Note: the PDK is modified. The flow below ran on IHP SG13G2 with a modified .lib file, in which the cells' delays, pin capacitances and power were randomly rescaled. The results are therefore not those of the original IHP SG13G2. The other PDK files (.lef, .gds, wire RC) are unchanged.

==> src/rtl/vector_mem_port_sequencer.sv <==
// Strided vector load/store sequencer for a dual-port byte-addressed 32-bit RAM.
// Issues two elements per cycle and returns one assembled response per request.
module vector_mem_port_sequencer #(
  parameter int unsigned LANES = 8
) (
  input  logic                       clock,
  input  logic                       reset,
  input  logic                       req_valid,
  output logic                       req_ready,
  input  logic                       req_store,
  input  logic [1:0]                 req_size,
  input  logic                       req_signed,
  input  logic [17:0]                req_base,
  input  logic [17:0]                req_stride,
  input  logic [$clog2(LANES+1)-1:0] req_count,
  input  logic [LANES*32-1:0]        req_wdata,
  output logic                       resp_valid,
  input  logic                       resp_ready,
  output logic [LANES*32-1:0]        resp_rdata,
  output logic [17:0]                address_1,
  output logic [17:0]                address_2,
  output logic [31:0]                data_in_1,
  output logic [31:0]                data_in_2,
  output logic [3:0]                 byte_enablers_1,
  output logic [3:0]                 byte_enablers_2,
  output logic                       write_enable_1,
  output logic                       write_enable_2,
  input  logic [31:0]                data_out_1,
  input  logic [31:0]                data_out_2
);

  localparam int unsigned CW = $clog2(LANES + 1);
  localparam int unsigned IW = CW + 1;
  localparam int unsigned DW = LANES * 32;

  typedef enum logic [1:0] {StIdle, StIssue, StDrain, StResp} state_e;

  state_e          r_state;
  state_e          w_state_d;
  logic            r_store;
  logic [1:0]      r_size;
  logic            r_signed;
  logic [17:0]     r_stride;
  logic [CW-1:0]   r_count;
  logic [DW-1:0]   r_wdata;
  logic [17:0]     r_addr1;
  logic [17:0]     r_addr2;
  logic [CW-1:0]   r_pair;
  logic            r_pend1;
  logic            r_pend2;
  logic [CW-1:0]   r_pend_pair;
  logic [DW-1:0]   r_rbuf;
  logic [DW-1:0]   w_rbuf_d;

  logic [CW-1:0]   w_count_in;
  logic [IW-1:0]   w_cnt_ext;
  logic [IW-1:0]   w_idx1;
  logic [IW-1:0]   w_idx2;
  logic [IW-1:0]   w_next_idx;
  logic            w_act2;
  logic            w_last;
  logic            w_collide;
  logic            w_accept;
  logic [3:0]      w_be;

  function automatic logic [31:0] f_extend(input logic [31:0] d, input logic [1:0] sz,
                                           input logic sgn);
    case (sz)
      2'd0:    return {{24{sgn & d[7]}}, d[7:0]};
      2'd1:    return {{16{sgn & d[15]}}, d[15:0]};
      default: return d;
    endcase
  endfunction

  assign w_count_in = (req_count > CW'(LANES)) ? CW'(LANES) : req_count;
  assign w_cnt_ext  = {1'b0, r_count};
  assign w_idx1     = {r_pair, 1'b0};
  assign w_idx2     = {r_pair, 1'b1};
  assign w_next_idx = w_idx1 + IW'(2);
  assign w_act2     = w_idx2 < w_cnt_ext;
  assign w_last     = w_next_idx >= w_cnt_ext;
  // Same-address pair: only the higher-indexed element (port 2) is written.
  assign w_collide  = w_act2 && (r_addr1 == r_addr2);
  assign w_accept   = (r_state == StIdle) && req_valid;
  assign w_be       = (r_size == 2'd0) ? 4'b0001 : (r_size == 2'd1) ? 4'b0011 : 4'b1111;
  assign resp_rdata = r_rbuf;

  always_comb begin
    w_state_d       = r_state;
    req_ready       = 1'b0;
    resp_valid      = 1'b0;
    address_1       = '0;
    address_2       = '0;
    data_in_1       = '0;
    data_in_2       = '0;
    byte_enablers_1 = '0;
    byte_enablers_2 = '0;
    write_enable_1  = 1'b0;
    write_enable_2  = 1'b0;
    unique case (r_state)
      StIdle: begin
        req_ready = 1'b1;
        if (req_valid) begin
          w_state_d = (w_count_in == '0) ? StResp : StIssue;
        end
      end
      StIssue: begin
        address_1       = r_addr1;
        byte_enablers_1 = w_be;
        data_in_1       = r_store ? r_wdata[31:0] : 32'd0;
        // Strobes are gated by reset so an aborted request writes nothing further.
        write_enable_1  = r_store & ~w_collide & ~reset;
        if (w_act2) begin
          address_2       = r_addr2;
          byte_enablers_2 = w_be;
          data_in_2       = r_store ? r_wdata[63:32] : 32'd0;
          write_enable_2  = r_store & ~reset;
        end
        if (w_last) begin
          w_state_d = r_store ? StResp : StDrain;
        end
      end
      StDrain: w_state_d = StResp;
      StResp: begin
        resp_valid = 1'b1;
        if (resp_ready) begin
          w_state_d = StIdle;
        end
      end
      default: w_state_d = StIdle;
    endcase
  end

  always_comb begin
    w_rbuf_d = r_rbuf;
    for (int i = 0; i < LANES; i++) begin
      if (r_pend1 && (IW'(i) == {r_pend_pair, 1'b0})) begin
        w_rbuf_d[32*i +: 32] = f_extend(data_out_1, r_size, r_signed);
      end
      if (r_pend2 && (IW'(i) == {r_pend_pair, 1'b1})) begin
        w_rbuf_d[32*i +: 32] = f_extend(data_out_2, r_size, r_signed);
      end
    end
  end

  always_ff @(posedge clock) begin
    if (reset) begin
      r_state     <= StIdle;
      r_store     <= 1'b0;
      r_size      <= '0;
      r_signed    <= 1'b0;
      r_stride    <= '0;
      r_count     <= '0;
      r_wdata     <= '0;
      r_addr1     <= '0;
      r_addr2     <= '0;
      r_pair      <= '0;
      r_pend1     <= 1'b0;
      r_pend2     <= 1'b0;
      r_pend_pair <= '0;
      r_rbuf      <= '0;
    end else begin
      r_state     <= w_state_d;
      r_pend1     <= (r_state == StIssue) && !r_store;
      r_pend2     <= (r_state == StIssue) && !r_store && w_act2;
      r_pend_pair <= r_pair;
      if (w_accept) begin
        r_store  <= req_store;
        r_size   <= req_size;
        r_signed <= req_signed;
        r_stride <= req_stride;
        r_count  <= w_count_in;
        r_wdata  <= req_wdata;
        r_addr1  <= req_base;
        r_addr2  <= req_base + req_stride;
        r_pair   <= '0;
        r_rbuf   <= '0;
      end else begin
        r_rbuf <= w_rbuf_d;
        if (r_state == StIssue) begin
          // Running accumulators advance both ports by two strides per pair.
          r_pair  <= r_pair + CW'(1);
          r_addr1 <= r_addr1 + {r_stride[16:0], 1'b0};
          r_addr2 <= r_addr2 + {r_stride[16:0], 1'b0};
          r_wdata <= r_wdata >> 64;
        end
      end
    end
  end

endmodule

==> config.mk <==
export PLATFORM = ihp-sg13g2
export DESIGN_NAME = vector_mem_port_sequencer
export DESIGN_NICKNAME = d
export VERILOG_FILES = /design/src/rtl/vector_mem_port_sequencer.sv
export SDC_FILE = /design/constraint.sdc
export NUM_CORES = 1
export LEC_CHECK = 0
export ABC_AREA = 1
export BUFFER_PORTS_ARGS = -buffer_cell sg13g2_buf_2
export CORE_MARGIN = 20
export CORE_UTILIZATION = 40
export CTS_BUF_LIST = sg13g2_buf_16
export CTS_CLUSTER_DIAMETER = 200
export DETAILED_ROUTE_END_ITERATION = 10
export LIB_FILES = /design/modified/sg13g2_stdcell_typ_1p20V_25C.lib
export PLACE_DENSITY = 0.76
export SLEW_MARGIN = 10
export SYNTH_ARGS = -nofsm -noshare
export SYNTH_HDL_FRONTEND = slang
export SYNTH_SLANG_ARGS = --single-unit
==> constraint.sdc <==
create_clock -name clock -period 2.6 [get_ports clock]
set_input_delay 0.26 -clock clock [delete_from_list [all_inputs] [get_ports clock]]
set_output_delay 0.26 -clock clock [all_outputs]
set_load 0.005 [all_outputs]
==> ihp-sg13g2_excerpts/config.mk <==
# Excerpt of ihp-sg13g2/config.mk
# A value set with ?= is a default, which the design's own settings replace.
export DONT_USE_CELLS += \
sg13g2_lgcp_1 \
sg13g2_sighold \
sg13g2_slgcp_1 \
sg13g2_dfrbp_2
export IO_PLACER_V ?= Metal2
export IO_PLACER_H ?= Metal3
export MIN_ROUTING_LAYER    ?= Metal2
export MAX_ROUTING_LAYER    ?= Metal5
==> ihp-sg13g2_excerpts/tech.lef <==
# Excerpt of ihp-sg13g2/lef/sg13g2_tech.lef
LAYER Metal1
  TYPE ROUTING ;
  DIRECTION HORIZONTAL ;
  PITCH 0.42 ;
  WIDTH 0.16 ;
END Metal1
LAYER Metal2
  TYPE ROUTING ;
  DIRECTION VERTICAL ;
  PITCH 0.48 ;
  WIDTH 0.20 ;
END Metal2
LAYER Metal3
  TYPE ROUTING ;
  DIRECTION HORIZONTAL ;
  PITCH 0.42 ;
  WIDTH 0.20 ;
END Metal3
LAYER Metal4
  TYPE ROUTING ;
  DIRECTION VERTICAL ;
  PITCH 0.48 ;
  WIDTH 0.20 ;
END Metal4
LAYER Metal5
  TYPE ROUTING ;
  DIRECTION HORIZONTAL ;
  PITCH 0.42 ;
  WIDTH 0.20 ;
END Metal5
# Excerpt of ihp-sg13g2/lef/sg13g2_stdcell.lef
SITE CoreSite
  CLASS CORE ;
  SIZE 0.48 BY 3.78 ;
END CoreSite
==> ihp-sg13g2_excerpts/setRC.tcl <==
# Excerpt of ihp-sg13g2/setRC.tcl
# kohm/um and pF/um, for estimates until the routed wires are extracted.
set_layer_rc -layer Metal2 -resistance 2.53519E-03 -capacitance 1.69121E-04
set_layer_rc -layer Metal3 -resistance 1.54329E-03 -capacitance 1.82832E-04
set_layer_rc -layer Metal4 -resistance 6.31424E-04 -capacitance 1.66454E-04
set_layer_rc -layer Metal5 -resistance 6.84051E-04 -capacitance 8.57431E-05
set_wire_rc -signal -resistance 2.07259E-03 -capacitance 1.73072E-04
set_wire_rc -clock -resistance 2.48603E-03 -capacitance 1.44812E-04
==> ihp-sg13g2_excerpts/modified/cells.lib <==
/* Modified .lib (not the original IHP SG13G2 values) */
/* Excerpt of the modified library that the flow read. Cells: for some kinds of gate, the type with
   the most instances after synthesis (run 1). It also covers part of the worst setup path after
   layout (run 1). Some of that path's arcs have their delay table, with only the index points near
   the path's slews and loads. Further tables are examples, with their first few index points only.
   Everything else is left out. */
/* /design/modified/sg13g2_stdcell_typ_1p20V_25C.lib (modified) */
library (sg13g2_stdcell_typ_1p20V_25C) {
  delay_model : table_lookup;
  capacitive_load_unit (1,pf);
  leakage_power_unit : "1pW";
  time_unit : "1ns";
  voltage_unit : "1V";
  input_threshold_pct_fall : 50;
  input_threshold_pct_rise : 50;
  nom_voltage : 1.2;
  output_threshold_pct_fall : 50;
  output_threshold_pct_rise : 50;
  slew_lower_threshold_pct_fall : 20;
  slew_lower_threshold_pct_rise : 20;
  slew_upper_threshold_pct_fall : 80;
  slew_upper_threshold_pct_rise : 80;
  power_lut_template (POWER_7x7ds1) {
    variable_1 : input_transition_time;
    variable_2 : total_output_net_capacitance;
  }
  lu_table_template (TIMING_DELAY_7x7ds1) {
    variable_1 : input_net_transition;
    variable_2 : total_output_net_capacitance;
  }
  power_lut_template (passive_POWER_7x1ds1) {
    variable_1 : input_transition_time;
  }
  cell (sg13g2_a21oi_1) {
    area : 9.072;
    cell_leakage_power : 111.043;
    pin (Y) {
      direction : "output";
      function : "!((A1*A2)+B1)";
      timing () {
        related_pin : "A1";
        timing_sense : negative_unate;
        timing_type : combinational;
        cell_rise (TIMING_DELAY_7x7ds1) {
          index_1 ("0.0186, 0.0966");
          index_2 ("0.001, 0.0234");
          values ( \
            "0.0811546, 0.309156", \
            "0.125681, 0.36531" \
          );
        }
      }
      internal_power () {
        related_pin : "B1";
        rise_power (POWER_7x7ds1) {
          index_1 ("0.0186, 0.0966");
          index_2 ("0.001, 0.0234");
          values ( \
            "0.00257959, 0.00309428", \
            "0.00251122, 0.00280801" \
          );
        }
      }
    }
    pin (A1) {
      direction : "input";
      capacitance : 0.00367698;
    }
    pin (A2) {
      direction : "input";
      capacitance : 0.00372038;
    }
    pin (B1) {
      direction : "input";
      capacitance : 0.00351151;
    }
  }
  cell (sg13g2_and2_1) {
    area : 9.072;
    cell_leakage_power : 166.508;
    pin (X) {
      direction : "output";
      function : "(A*B)";
      timing () {
        related_pin : "A";
        timing_sense : positive_unate;
        timing_type : combinational;
        cell_rise (TIMING_DELAY_7x7ds1) {
          index_1 ("0.0186, 0.0966, 0.174");
          index_2 ("0.001, 0.0234, 0.039");
          values ( \
            "0.0769051, 0.156695, 0.207391", \
            "0.114245, 0.195164, 0.245772", \
            "0.138749, 0.220626, 0.271496" \
          );
        }
      }
    }
    pin (A) {
      direction : "input";
      capacitance : 0.00264426;
    }
    pin (B) {
      direction : "input";
      capacitance : 0.00263756;
    }
  }
  cell (sg13g2_buf_1) {
    area : 7.2576;
    cell_leakage_power : 79.4282;
    pin (X) {
      direction : "output";
      function : "A";
      timing () {
        related_pin : "A";
        timing_sense : positive_unate;
        timing_type : combinational;
        cell_rise (TIMING_DELAY_7x7ds1) {
          index_1 ("0.0186, 0.0966");
          index_2 ("0.001, 0.0234, 0.039");
          values ( \
            "0.0924437, 0.214486, 0.295537", \
            "0.154332, 0.277564, 0.358747" \
          );
        }
      }
    }
    pin (A) {
      direction : "input";
      capacitance : 0.00201442;
    }
  }
  cell (sg13g2_dfrbpq_1) {
    area : 48.9888;
    cell_leakage_power : 362.466;
    pin (Q) {
      direction : "output";
      function : "IQ";
    }
    pin (CLK) {
      direction : "input";
      capacitance : 0.00252041;
      internal_power () {
        rise_power (passive_POWER_7x1ds1) {
          index_1 ("0.0186, 0.0966, 0.174");
          values ( \
            "0.0086165, 0.00831519, 0.00833578" \
          );
        }
      }
    }
    pin (D) {
      direction : "input";
      capacitance : 0.00129185;
    }
    pin (RESET_B) {
      direction : "input";
      capacitance : 0.00462886;
    }
    ff (IQ,IQN) {
      clear : "RESET_B'";
      clocked_on : "CLK";
      next_state : "D";
    }
  }
  cell (sg13g2_dfrbpq_2) {
    area : 50.8032;
    pin (Q) {
      direction : "output";
      function : "IQ";
      timing () {
        related_pin : "CLK";
        timing_sense : non_unate;
        timing_type : rising_edge;
        cell_rise (TIMING_DELAY_7x7ds1) {
          index_1 ("0.0186, 0.0966");
          index_2 ("0.001, 0.0468");
          values ( \
            "0.291413, 0.416286", \
            "0.356749, 0.481606" \
          );
        }
      }
    }
    pin (CLK) {
      direction : "input";
      capacitance : 0.00252894;
    }
    pin (D) {
      direction : "input";
      capacitance : 0.00129518;
    }
    pin (RESET_B) {
      direction : "input";
      capacitance : 0.00466896;
    }
    ff (IQ,IQN) {
      clear : "RESET_B'";
      clocked_on : "CLK";
      next_state : "D";
    }
  }
  cell (sg13g2_inv_1) {
    area : 5.4432;
    cell_leakage_power : 54.1828;
    pin (Y) {
      direction : "output";
      function : "!(A)";
      timing () {
        related_pin : "A";
        timing_sense : negative_unate;
        timing_type : combinational;
        cell_rise (TIMING_DELAY_7x7ds1) {
          index_1 ("0.0186, 0.0966, 0.174");
          index_2 ("0.001, 0.0234, 0.039");
          values ( \
            "0.0333148, 0.137533, 0.207582", \
            "0.0645301, 0.206354, 0.279194", \
            "0.0801241, 0.260869, 0.342204" \
          );
        }
      }
    }
    pin (A) {
      direction : "input";
      capacitance : 0.00275275;
    }
  }
  cell (sg13g2_nand2_1) {
    area : 7.2576;
    cell_leakage_power : 84.4954;
    pin (Y) {
      direction : "output";
      function : "!(A*B)";
    }
    pin (A) {
      direction : "input";
      capacitance : 0.00300137;
    }
    pin (B) {
      direction : "input";
      capacitance : 0.00309724;
    }
  }
  cell (sg13g2_nand2_2) {
    area : 10.8864;
    pin (Y) {
      direction : "output";
      function : "!(A*B)";
      timing () {
        related_pin : "B";
        timing_sense : negative_unate;
        timing_type : combinational;
        cell_fall (TIMING_DELAY_7x7ds1) {
          index_1 ("0.0186, 0.0966");
          index_2 ("0.001, 0.0468");
          values ( \
            "0.0449433, 0.178468", \
            "0.0768564, 0.228005" \
          );
        }
      }
    }
    pin (A) {
      direction : "input";
      capacitance : 0.00581528;
    }
    pin (B) {
      direction : "input";
      capacitance : 0.00594166;
    }
  }
  cell (sg13g2_nor2_1) {
    area : 7.2576;
    cell_leakage_power : 65.5096;
    pin (Y) {
      direction : "output";
      function : "!(A+B)";
    }
    pin (A) {
      direction : "input";
      capacitance : 0.00331434;
    }
    pin (B) {
      direction : "input";
      capacitance : 0.00318178;
    }
  }
  cell (sg13g2_nor2_2) {
    area : 10.8864;
    pin (Y) {
      direction : "output";
      function : "!(A+B)";
      timing () {
        related_pin : "B";
        timing_sense : negative_unate;
        timing_type : combinational;
        cell_fall (TIMING_DELAY_7x7ds1) {
          index_1 ("0.0186, 0.0966, 0.174");
          index_2 ("0.001, 0.0234");
          values ( \
            "0.0239061, 0.0576086", \
            "0.0467463, 0.10533", \
            "0.058784, 0.136565" \
          );
        }
      }
    }
    pin (A) {
      direction : "input";
      capacitance : 0.00632562;
    }
    pin (B) {
      direction : "input";
      capacitance : 0.00610871;
    }
  }
  cell (sg13g2_o21ai_1) {
    area : 9.072;
    cell_leakage_power : 132.972;
    pin (Y) {
      direction : "output";
      function : "!((A1+A2)*B1)";
      timing () {
        related_pin : "A1";
        timing_sense : negative_unate;
        timing_type : combinational;
        cell_rise (TIMING_DELAY_7x7ds1) {
          index_1 ("0.0186, 0.0966, 0.174");
          index_2 ("0.001, 0.0234, 0.039");
          values ( \
            "0.0915729, 0.306369, 0.453448", \
            "0.130627, 0.350764, 0.498231", \
            "0.156021, 0.388758, 0.536765" \
          );
        }
      }
      internal_power () {
        related_pin : "B1";
        rise_power (POWER_7x7ds1) {
          index_1 ("0.0186, 0.0966, 0.174");
          index_2 ("0.001, 0.0234");
          values ( \
            "0.0017434, 0.00227209", \
            "0.00158552, 0.00202911", \
            "0.00173816, 0.0018802" \
          );
        }
      }
    }
    pin (A1) {
      direction : "input";
      capacitance : 0.00354013;
    }
    pin (A2) {
      direction : "input";
      capacitance : 0.00350763;
    }
    pin (B1) {
      direction : "input";
      capacitance : 0.00337011;
    }
  }
  cell (sg13g2_or2_1) {
    area : 9.072;
    cell_leakage_power : 85.0223;
    pin (X) {
      direction : "output";
      function : "(A+B)";
      timing () {
        related_pin : "A";
        timing_sense : positive_unate;
        timing_type : combinational;
        cell_rise (TIMING_DELAY_7x7ds1) {
          index_1 ("0.0186, 0.0966, 0.174");
          index_2 ("0.001, 0.0234, 0.039");
          values ( \
            "0.079477, 0.172501, 0.233741", \
            "0.131878, 0.225639, 0.286955", \
            "0.165671, 0.260658, 0.321916" \
          );
        }
      }
    }
    pin (A) {
      direction : "input";
      capacitance : 0.00224656;
    }
    pin (B) {
      direction : "input";
      capacitance : 0.00209038;
    }
  }
  cell (sg13g2_tiehi) {
    area : 7.2576;
    cell_leakage_power : 57.4854;
    pin (L_HI) {
      direction : "output";
      function : "1";
    }
  }
  cell (sg13g2_xnor2_1) {
    area : 14.5152;
    cell_leakage_power : 122.703;
    pin (Y) {
      direction : "output";
      function : "!(A^B)";
      timing () {
        related_pin : "A";
        timing_sense : non_unate;
        timing_type : combinational;
        cell_rise (TIMING_DELAY_7x7ds1) {
          index_1 ("0.0186, 0.0966, 0.174");
          index_2 ("0.001, 0.0234");
          values ( \
            "0.0984569, 0.337411", \
            "0.148307, 0.395635", \
            "0.179275, 0.445924" \
          );
        }
      }
    }
    pin (A) {
      direction : "input";
      capacitance : 0.00657749;
    }
    pin (B) {
      direction : "input";
      capacitance : 0.00595332;
    }
  }
}
Results with the modified .lib:
# The excerpt's cells in the synthesized netlist (run 1)
# synth_cell_usage
lib_cell	count	total_area_um2
dfrbpq_1	585	28658.4
a21oi_1	481	4363.6
nor2_1	345	2503.9
o21ai_1	339	3075.4
buf_1	230	1669.2
nand2_1	168	1219.3
inv_1	162	881.8
nor2_2	24	261.3
xnor2_1	18	261.3
and2_1	8	72.6
nand2_2	2	21.8
or2_1	2	18.1
tiehi	1	7.3
other types (20)	663	7870.1
all cells	3028	50884.1

# Cell delays on the worst setup path of the routed design (run 1)
# Extracted parasitics: loads include the wires, and delays are computed at the effective capacitance, not at the whole load.
# layout_path_start
path_type	register to register
launch_clock_arrival_ns	0.6825
# layout_path_arcs
lib_cell	arc	edges	wire_delay_in_ns	input_transition_ns	fanout	output_load_pF	arc_delay_ns
dfrbpq_2	CLK to Q	rise to rise	0.0000	0.0460	3	0.0176	0.3595
nand2_2	B to Y	rise to fall	0.0001	0.0840	2	0.0094	0.0990
o21ai_1	A1 to Y	fall to rise	0.0001	0.0617	2	0.0215	0.3117
nor2b_2	A to Y	rise to fall	0.0007	0.3273	2	0.0140	0.1249
nor3_2	C to Y	fall to rise	0.0002	0.0930	2	0.0118	0.1435
nor2b_2	A to Y	rise to fall	0.0002	0.1387	2	0.0121	0.0825
nor2b_2	A to Y	fall to rise	0.0001	0.0558	1	0.0081	0.0757
nor2b_2	A to Y	rise to fall	0.0001	0.0674	2	0.0149	0.0656
nor3_2	C to Y	fall to rise	0.0002	0.0485	2	0.0157	0.1479
nor2_2	B to Y	rise to fall	0.0001	0.1636	2	0.0105	0.0891
nor2_2	B to Y	fall to rise	0.0001	0.0832	1	0.0102	0.0974
nor2b_2	A to Y	rise to fall	0.0001	0.0974	2	0.0116	0.0710
nor3_2	C to Y	fall to rise	0.0002	0.0470	2	0.0167	0.1532
nor2b_2	A to Y	rise to fall	0.0003	0.1702	2	0.0140	0.0958
nor3_2	C to Y	fall to rise	0.0002	0.0661	2	0.0098	0.1220
nor2b_2	A to Y	rise to fall	0.0001	0.1244	2	0.0128	0.0804
nor3_2	C to Y	fall to rise	0.0002	0.0543	2	0.0112	0.1255
nor2_2	B to Y	rise to fall	0.0001	0.1321	1	0.0065	0.0689
nor2_2	B to Y	fall to rise	0.0001	0.0449	2	0.0104	0.0830
nor2_2	B to Y	rise to fall	0.0001	0.0800	1	0.0073	0.0569
nor3_2	B to Y	fall to rise	0.0001	0.0823	1	0.0080	0.1410
nor2_2	B to Y	rise to fall	0.0001	0.1134	1	0.0065	0.0646
nor2_2	B to Y	fall to rise	0.0001	0.0804	1	0.0068	0.0821
nor2_2	B to Y	rise to fall	0.0000	0.0668	1	0.0044	0.0455
# layout_capture
t_arrival_ns	3.4728
required_ns	3.0787
slack_ns	-0.3942

Results with the modified .lib:
==> impl_metrics.ini, run 1 <==
[layout]
finalNonFillerCells = 5027
multi_input_area_mm2 = 0.01895
fin_nets = 5389
fill_cells = 5950
diodes = 0
drive_gt1_share_pct = 26.38
area_growth_pct = 49.49
regArea_mm2 = 0.02868

[yosys]
seq_area_frac_synth_pct = 56.32
yosys_warnings = 1
yosys.cell_count.top_type = dfrbpq_1
ys_ff_latch = 585
ys_types = 33
synthTopCellsByCount = 585 x dfrbpq_1, 481 x a21oi_1, 345 x nor2_1
synthCells = 3028
synth_ff_type = dfrbpq_1
yosysTopAreaCell = dfrbpq_1
synthTopCellsByArea = dfrbpq_1 56%, a21oi_1 8.6%, o21ai_1 6.0%
syn_avg_cell_area_um2 = 16.81
synth_top_cell_area_share_pct = 56.32
syn_area_mm2 = 0.05089

[clock_network]
h-tree-depth = 4
cts_root_buffer = buf_16
cts.sinks = 585
clkLatencyLatePin_ns = 0.70
clk_pin_slew_ns = 0.05
cts_tree = done
clk_path_buf_depth = 3
numCtsBuffers = 91

[status]
status = complete, but fails checks
failed_checks = fanout limit, setup timing

[global_routing]
grt_overflow = 0
grt.total_usage_pct = 13.11
grt_max_degree = 17
antenna_found_initial = 0
grt_pass1_vias = 29520
grt_pass1_wl_mm = 236.3

[worst_setup_path]
worstRegToRegCells = 23
r2r-end = r_addr2[16]
arrival_ns = 3.47
critPathKind = reg2reg
worst_setup_path_end_kind = flip-flop
crit_end = r_addr2[16]
start_kind = flip-flop
startpoint = r_stride[0]
worst_ep_required_time_ns = 3.08
r2r_setup_slack_ns = -0.39
worst_r2r_startpoint = r_stride[0]
path_max_fanout = 3

[drt]
wl_per_cell_um = 33.15
drt_first_pass_iters = 5
drt_wl_total_mm = 166.6
vias = 30120
postRouteAntennaNets = 0
avgViaCountPerCell = 5.991
drc_errors = 0
drt_iter0_drc = 2620

[placement]
io_buffers = 735
dpl.cell_count = 4588
place.gp.congestion = 0.6601
dp_hpwl_mm = 119.0

[sta]
min_period_ns = 2.994
whs_ns = 0.08772
tightest_slew_ns = 0.5276
slew_violations = 0
fmax_ghz = 0.3340
fin_skew_ns = 0.02386
finalSetupViolations = 69
rsz0062_at_grt = true
finalWorstSetupSlack_ns = -0.3942
drv_fanout = 1
hold_viol = 0
slew_headroom_pct = 78.96
period_share_pct = 115.2
tns_ns = -12.52

[hold_path]
holdPathStages = 3
hold_path.class = in2reg

[floorplanning]
die_h_um = 396.7
tap_cells = 0
die-area_mm2 = 0.1574
fp-row-count = 93
start_util_pct = 40.65
die_w_um = 396.7
pin_count = 736
core_mm2 = 0.1252

[run]
maxCapViolCount = 0

[pwr]
sequentialPowerShare_pct = 41.6
comb_power_share_pct = 24.6
power.leakage_nw = 3478
powerDensity_mw_per_mm2 = 344.8
vdd_drop_max_mv = 9.018
cell_internal_pwr_mw = 19.62
clockPowerShare_pct = 33.8
swShare_pct = 25.17
power.switching_mw = 6.602
repair_timing:
item / in CTS / in global routing
resized for setup: 128 / 214
pin swaps: 22 / 43
endpoints found under the hold margin: 275 / 2
endpoints found under the setup margin: 205 / 449
hold buffers: 264 / 2
setup buffers: 124 / 42
state kept, by name, indices dropped and copies added, names as in the netlist:
register / flops
resp_rdata: 256
r_signed: 1
r_store: 1
r_pend_pair: 4
r_pair: 4
r_stride: 17
r_pend2: 1
r_pend1: 1
r_addr1: 18
r_count: 4
r_state: 2
r_addr2: 18
r_wdata: 256
r_size: 2
metal layers:
metal / wire (µm) / up-vias / global-route usage [%]
Metal1: - / 14340 / -
Metal2: 77930 / 14110 / 30.59
Metal3: 75080 / 1611 / 21.34
Metal4: 13010 / 50 / 1.414
Metal5: 607 / - / 0.09214
power groups by stage:
stage	clock (mW)	sequential (mW)	combinational, mW
5_1_grt	9.22	11.0	6.89
6_report	8.86	10.9	6.44
3_3_place_gp	0	11.0	5.17
3_5_place_dp	0	11.0	5.26
2_1_floorplan	0	10.8	3.35
4_1_cts	8.86	10.9	5.77
worst min path at each step:
stage / start / endpoint
finish: req_base[12] / r_addr1[12]
global route: req_wdata[55] / r_wdata[55]
CTS: req_wdata[54] / r_wdata[54]
detailed placement: r_store / r_pend1
global placement: r_store / r_pend1
floorplan: r_store / r_pend1
cells by family after synthesis:
family / Yosys count / synth area share, %
buf+inv: 468 / 7.427
simple gates: 820 / 13.63
other cells: 1 / 0.01426
xor+xnor: 33 / 0.9414
flops: 585 / 56.32
compound gates: 1121 / 21.66
cell usage in the layout (no fill, tap or decap), types with 77 or more instances in the layout:
cell type      count
buf_1            358
nor2_1           310
buf_2            813
buf_16           113
nor2b_2           77
a21oi_1          465
a22oi_1          211
a221oi_1          84
dfrbpq_1         573
tiehi            585
dlygate4sd3_1    266
buf_8            151
nand2_1          165
inv_1            148
nor2b_1          103
o21ai_1          339
per-stage QoR:
stage	utilization, %	area [µm²]	setup slack [ns]	power, mW
after detailed placement	51.75	64790	-0.3979	16.28
after floorplan	-	55130	-0.1903	14.15
final	60.76	76080	-0.3942	26.23
after global routing	60.76	76080	-0.5630	27.09
after CTS	59.72	74770	-0.3325	25.51
after global placement	51.72	64760	-0.3688	16.17
critical path: stages, from the launching register on:
cell and delay [ns]:
dfrbpq_2 0.36, nand2_2 0.10, o21ai_1 0.31, nor2b_2 0.12, nor3_2 0.14, nor2b_2 0.08
nor2b_2 0.08, nor2b_2 0.07, nor3_2 0.15, nor2_2 0.09, nor2_2 0.10, nor2b_2 0.07
nor3_2 0.15, nor2b_2 0.10, nor3_2 0.12, nor2b_2 0.08, nor3_2 0.13, nor2_2 0.07
nor2_2 0.08, nor2_2 0.06, nor3_2 0.14, nor2_2 0.06, nor2_2 0.08, nor2_2 0.05
cell type report:
class | instances | share of cell area [%]
flip-flops and latches | 585 | 37.70
multi-input cells | 1974 | 24.91
repair buffers | 1619 | 24.70
clock buffers | 98 | 5.843
tie cells | 585 | 5.581
inverters | 165 | 1.262
clock inverters | 1 | 0.007155
No activity file was read; power rests on OpenSTA's default activity.
==> run 2, diff against run 1 <==
--- a/config.mk
+++ b/config.mk
@@ -14,6 +14,7 @@
 export DETAILED_ROUTE_END_ITERATION = 10
 export LIB_FILES = /design/modified/sg13g2_stdcell_typ_1p20V_25C.lib
 export PLACE_DENSITY = 0.76
+export SKIP_CTS_REPAIR_TIMING = 1
 export SLEW_MARGIN = 10
 export SYNTH_ARGS = -nofsm -noshare
 export SYNTH_HDL_FRONTEND = slang
Results with the modified .lib:
==> impl_metrics.ini, run 2 (same netlist as run 1, synthesis figures left out) <==
[status]
status = complete, but fails checks
failed_checks = fanout limit, setup timing

[layout]
fin_nets = 5351
drive_gt1_share_pct = 25.46
final_util_pct = 59.97
final_cell_mix = 822 x buf_2, 585 x tiehi, 572 x dfrbpq_1, 468 x a21oi_1, 347 x buf_1
diodes = 0
finish.instance_area_mm2 = 0.07509
layout_commonest_cell = buf_2
fill_cells = 6058
area_growth_pct = 47.55

[sta]
fin_skew_ns = 0.02463
slew_headroom_pct = 79.35
finalWorstSetupSlack_ns = -0.3454
fmax_ghz = 0.3395
finalSetupViolations = 82
slew_violations = 0
whs_ns = 0.05880
period_share_pct = 113.3
hold_viol = 0
drv_fanout = 1
tightest_slew_ns = 0.5177
rsz0062_at_grt = true
min_period_ns = 2.945

[clock_network]
cts.sinks = 585
clk_pin_slew_ns = 0.05
h-tree-depth = 4
numCtsBuffers = 91
clk_path_buf_depth = 3
cts_root_buffer = buf_16
cts_tree = done
clkLatencyLatePin_ns = 0.70

[placement]
place.gp.congestion = 0.6601
dp_slack_ns = -0.3979
io_buffers = 735
dp_hpwl_mm = 119.0
placed_area_mm2 = 0.06479

[drt]
drt_iter0_drc = 2437
vias = 29720
drt_first_pass_iters = 5
avgViaCountPerCell = 5.957
drc_errors = 0
wl_per_cell_um = 32.65
postRouteAntennaNets = 0
drt_wl_total_mm = 162.9

[global_routing]
grt_pass1_vias = 27260
grt_pass1_wl_mm = 209.6
grt_max_degree = 17
grt_overflow = 0
grt.total_usage_pct = 11.57
antenna_found_initial = 0

[floorplanning]
start_util_pct = 40.65
die_w_um = 396.7
fp-row-count = 93
die_h_um = 396.7
pin_count = 736
core_mm2 = 0.1252
tap_cells = 0
die-area_mm2 = 0.1574

[worst_setup_path]
path_max_fanout = 6
critPathKind = reg2out
worst_setup_path_end_kind = output port
arrival_ns = 2.69
start_kind = flip-flop
worst_ep_required_time_ns = 2.34

[pwr]
powerDensity_mw_per_mm2 = 345.3
power.leakage_nw = 3515
vdd_drop_max_mv = 8.810

[run]
maxCapViolCount = 0

[hold_path]
hold_path.class = in2reg
## run 2: layout make-up
| class | count | area (µm²) | share of cell area, % |
|---|---|---|---|
| multi-input cells | 1974 | 18810 | 25.05 |
| inverters | 165 | 959.8 | 1.278 |
| repair buffers | 1581 | 17940 | 23.89 |
| flip-flops and latches | 585 | 28680 | 38.20 |
| tie cells | 585 | 4246 | 5.654 |
| clock inverters | 1 | 5.443 | 0.007249 |
| clock buffers | 98 | 4445 | 5.920 |
## run 2: stage by stage
step | cells | total power, mW | TNS [ns]
2_1_floorplan | 3612 | 14.15 | -0.6563
3_3_place_gp | 4584 | 16.17 | -5.157
3_5_place_dp | 4588 | 16.28 | -13.53
4_1_cts | 4687 | 25.03 | -87.58
5_1_grt | 4989 | 26.80 | -36.95
6_report | 4989 | 25.93 | -14.08
## run 2: worst paths after layout
check | slack, ns | startpoint | cells after the start | end
min | 0.06 | req_wdata[18] | 3 | r_wdata[18]
min reg2reg | 0.50 | r_store | 1 | r_pend1
max reg2reg | -0.34 | r_stride[1] | 15 | r_addr2[3]
max | -0.35 | r_pair[1] | 11 | data_in_2[26]
## run 2: worst max-delay path, cell delays in order, from the launching register on
cell	delay, ns
dfrbpq_2	0.35
inv_4	0.07
nor2_2	0.05
nor3_2	0.11
a221oi_1	0.11
nor2_1	0.18
buf_2	0.23
nand2_2	0.12
buf_8	0.23
buf_8	0.18
nor2b_1	0.14
buf_2	0.24
## run 2: power by group
group          internal [mW]  switching (mW)
logic                   2.77            3.37
clock network           6.20            2.66
registers               10.4           0.478
total                   19.4            6.51
## run 2: layer usage
layer / track usage (%) / vias up / routed length (µm)
Metal5: 0 / - / 306
Metal4: 0.2070 / 28 / 11590
Metal3: 20.67 / 1514 / 74400
Metal2: 25.82 / 13910 / 76620
Metal1: - / 14260 / -
==> run 3, diff against run 2 <==
==> constraint.sdc (replaced) <==
create_clock -name clock -period 2.6 [get_ports clock]
set_input_delay 0.39 -clock clock [delete_from_list [all_inputs] [get_ports clock]]
set_output_delay 0.39 -clock clock [all_outputs]
set_load 0.005 [all_outputs]
Results with the modified .lib:
==> impl_metrics.ini, run 3 (same netlist as run 1, synthesis figures left out) <==
[global_routing]
grt_pass1_wl_mm = 211.0
grt_max_degree = 17
grt_overflow = 0
grt_pass1_vias = 27140
antenna_found_initial = 0
grt.total_usage_pct = 11.64

[worst_setup_path]
critPathKind = reg2reg
cpPeakStageDelay_ns = 0.37
startpoint = r_stride[0]
worstRegToRegCells = 21
cp_slowest_cell = dfrbpq_2
arrival_ns = 3.50
crit_top_cell = nor3_2
r2r_setup_slack_ns = -0.43
path_max_fanout = 4
path_cells = nand2_2, o21ai_1, o21ai_1, nor2b_2, nor3_2, nor3_2, nor2_2, nor2b_2, nor2b_2, nor3_2, nor2_2, nor3_2, nor2b_2, nor3_2, nor2_2, nor3_2, nor2b_2, nor3_2, nor2_1, nand2_1, nand2_1
start_kind = flip-flop
r2r-end = r_addr1[17]
crit_end = r_addr1[17]
worst_ep_required_time_ns = 3.07
worst_setup_path_end_kind = flip-flop
worst_r2r_startpoint = r_stride[0]

[status]
status = complete, but fails checks
failed_checks = fanout limit, setup timing

[drt]
drt_iter0_drc = 2379
postRouteAntennaNets = 0
wl_metal3_mm = 72.76
wl_per_cell_um = 32.06
avgViaCountPerCell = 5.862
drt_wl_total_mm = 159.0
drc_errors = 0
metal2Wirelength_mm = 75.44
vias = 29080
drt_first_pass_iters = 7
route.metal4.wl_mm = 10.58

[run]
maxCapViolCount = 0

[clock_network]
clkLatencyLatePin_ns = 0.71
clk_pin_slew_ns = 0.05
cts_root_buffer = buf_16
h-tree-depth = 4
cts.sinks = 585
cts_tree = done
numCtsBuffers = 91
clk_path_buf_depth = 3

[floorplanning]
core_mm2 = 0.1252
tap_cells = 0
start_util_pct = 40.65
fp-row-count = 93
die_w_um = 396.7
die-area_mm2 = 0.1574
pin_count = 736
die_h_um = 396.7

[sta]
rsz0062_at_grt = true
slew_violations = 0
slew_headroom_pct = 79.58
drv_fanout = 1
fin_skew_ns = 0.04784
min_period_ns = 3.029
period_share_pct = 116.5
fmax_ghz = 0.3301
finalSetupViolations = 110
hold_viol = 0
tightest_slew_ns = 0.5120
finalWorstSetupSlack_ns = -0.4294

[hold_path]
hold_path.class = in2reg

[layout]
area_growth_pct = 46.38
final_util_pct = 59.50
drive_gt1_share_pct = 25.36
fin_nets = 5323
diodes = 0
layout_commonest_cell = buf_2
final_cell_mix = 802 x buf_2, 585 x tiehi, 572 x dfrbpq_1, 477 x a21oi_1, 401 x buf_1

[pwr]
total_power_mw = 25.88
vdd_drop_max_mv = 9.717
power.leakage_nw = 3526
powerDensity_mw_per_mm2 = 347.5

[placement]
dp_hpwl_mm = 119.5
dp_slack_ns = -0.4892
place.gp.congestion = 0.6560
io_buffers = 735
==> run 3: power breakdown <==
group          total [mW]  internal, mW  switching [mW]
registers            10.9          10.4           0.476
clock network        8.87          6.20            2.66
logic                6.10          2.78            3.32
==> run 3: layer usage <==
layer	GRT usage, %	share of wire, %	vias up
Metal5	0.03857	0.15	-
Metal4	0.2255	6.7	25
Metal3	20.38	46	1280
Metal2	26.45	47	13560
Metal1	-	-	14220
==> run 3: stage by stage <==
stage | hold slack (ns) | instances | setup TNS (ns) | area, µm²
after CTS | -0.06687 | 4709 | -70.81 | 69510
final | 0.05572 | 4961 | -20.45 | 74500
after floorplan | 0.4168 | 3612 | -0.6563 | 55130
after detailed placement | 0.4969 | 4610 | -6.877 | 65060
after global routing | 0.02999 | 4961 | -43.63 | 74500
after global placement | 0.4665 | 4610 | -3.367 | 65060
==> run 3: worst max-delay path: cells and delay by family (launching register included) <==
family,cells,cell delay [ns]
AO/OA/AOI/OAI,2,0.47
flip-flops,1,0.37
AND/OR/NAND/NOR,19,2.00
==> run 3: worst min-delay path by stage <==
stage | from | end | slack (ns) | cells after the start
finish | req_count[0] | r_count[0] | 0.06 | 3
global route | req_count[0] | r_count[0] | 0.03 | 3
CTS | req_stride[6] | r_stride[6] | -0.07 | 3
detailed placement | r_store | r_pend1 | 0.50 | 1
global placement | r_store | r_pend1 | 0.47 | 1
floorplan | r_store | r_pend1 | 0.42 | 1
==> run 3: layout make-up <==
cell class	count	area, µm²
flip-flops and latches	585	28680
tie cells	585	4246
multi-input cells	1974	18830
inverters	165	943.5
clock inverters	1	5.443
fillers	6170	50710
clock buffers	98	4445
repair buffers	1553	17340
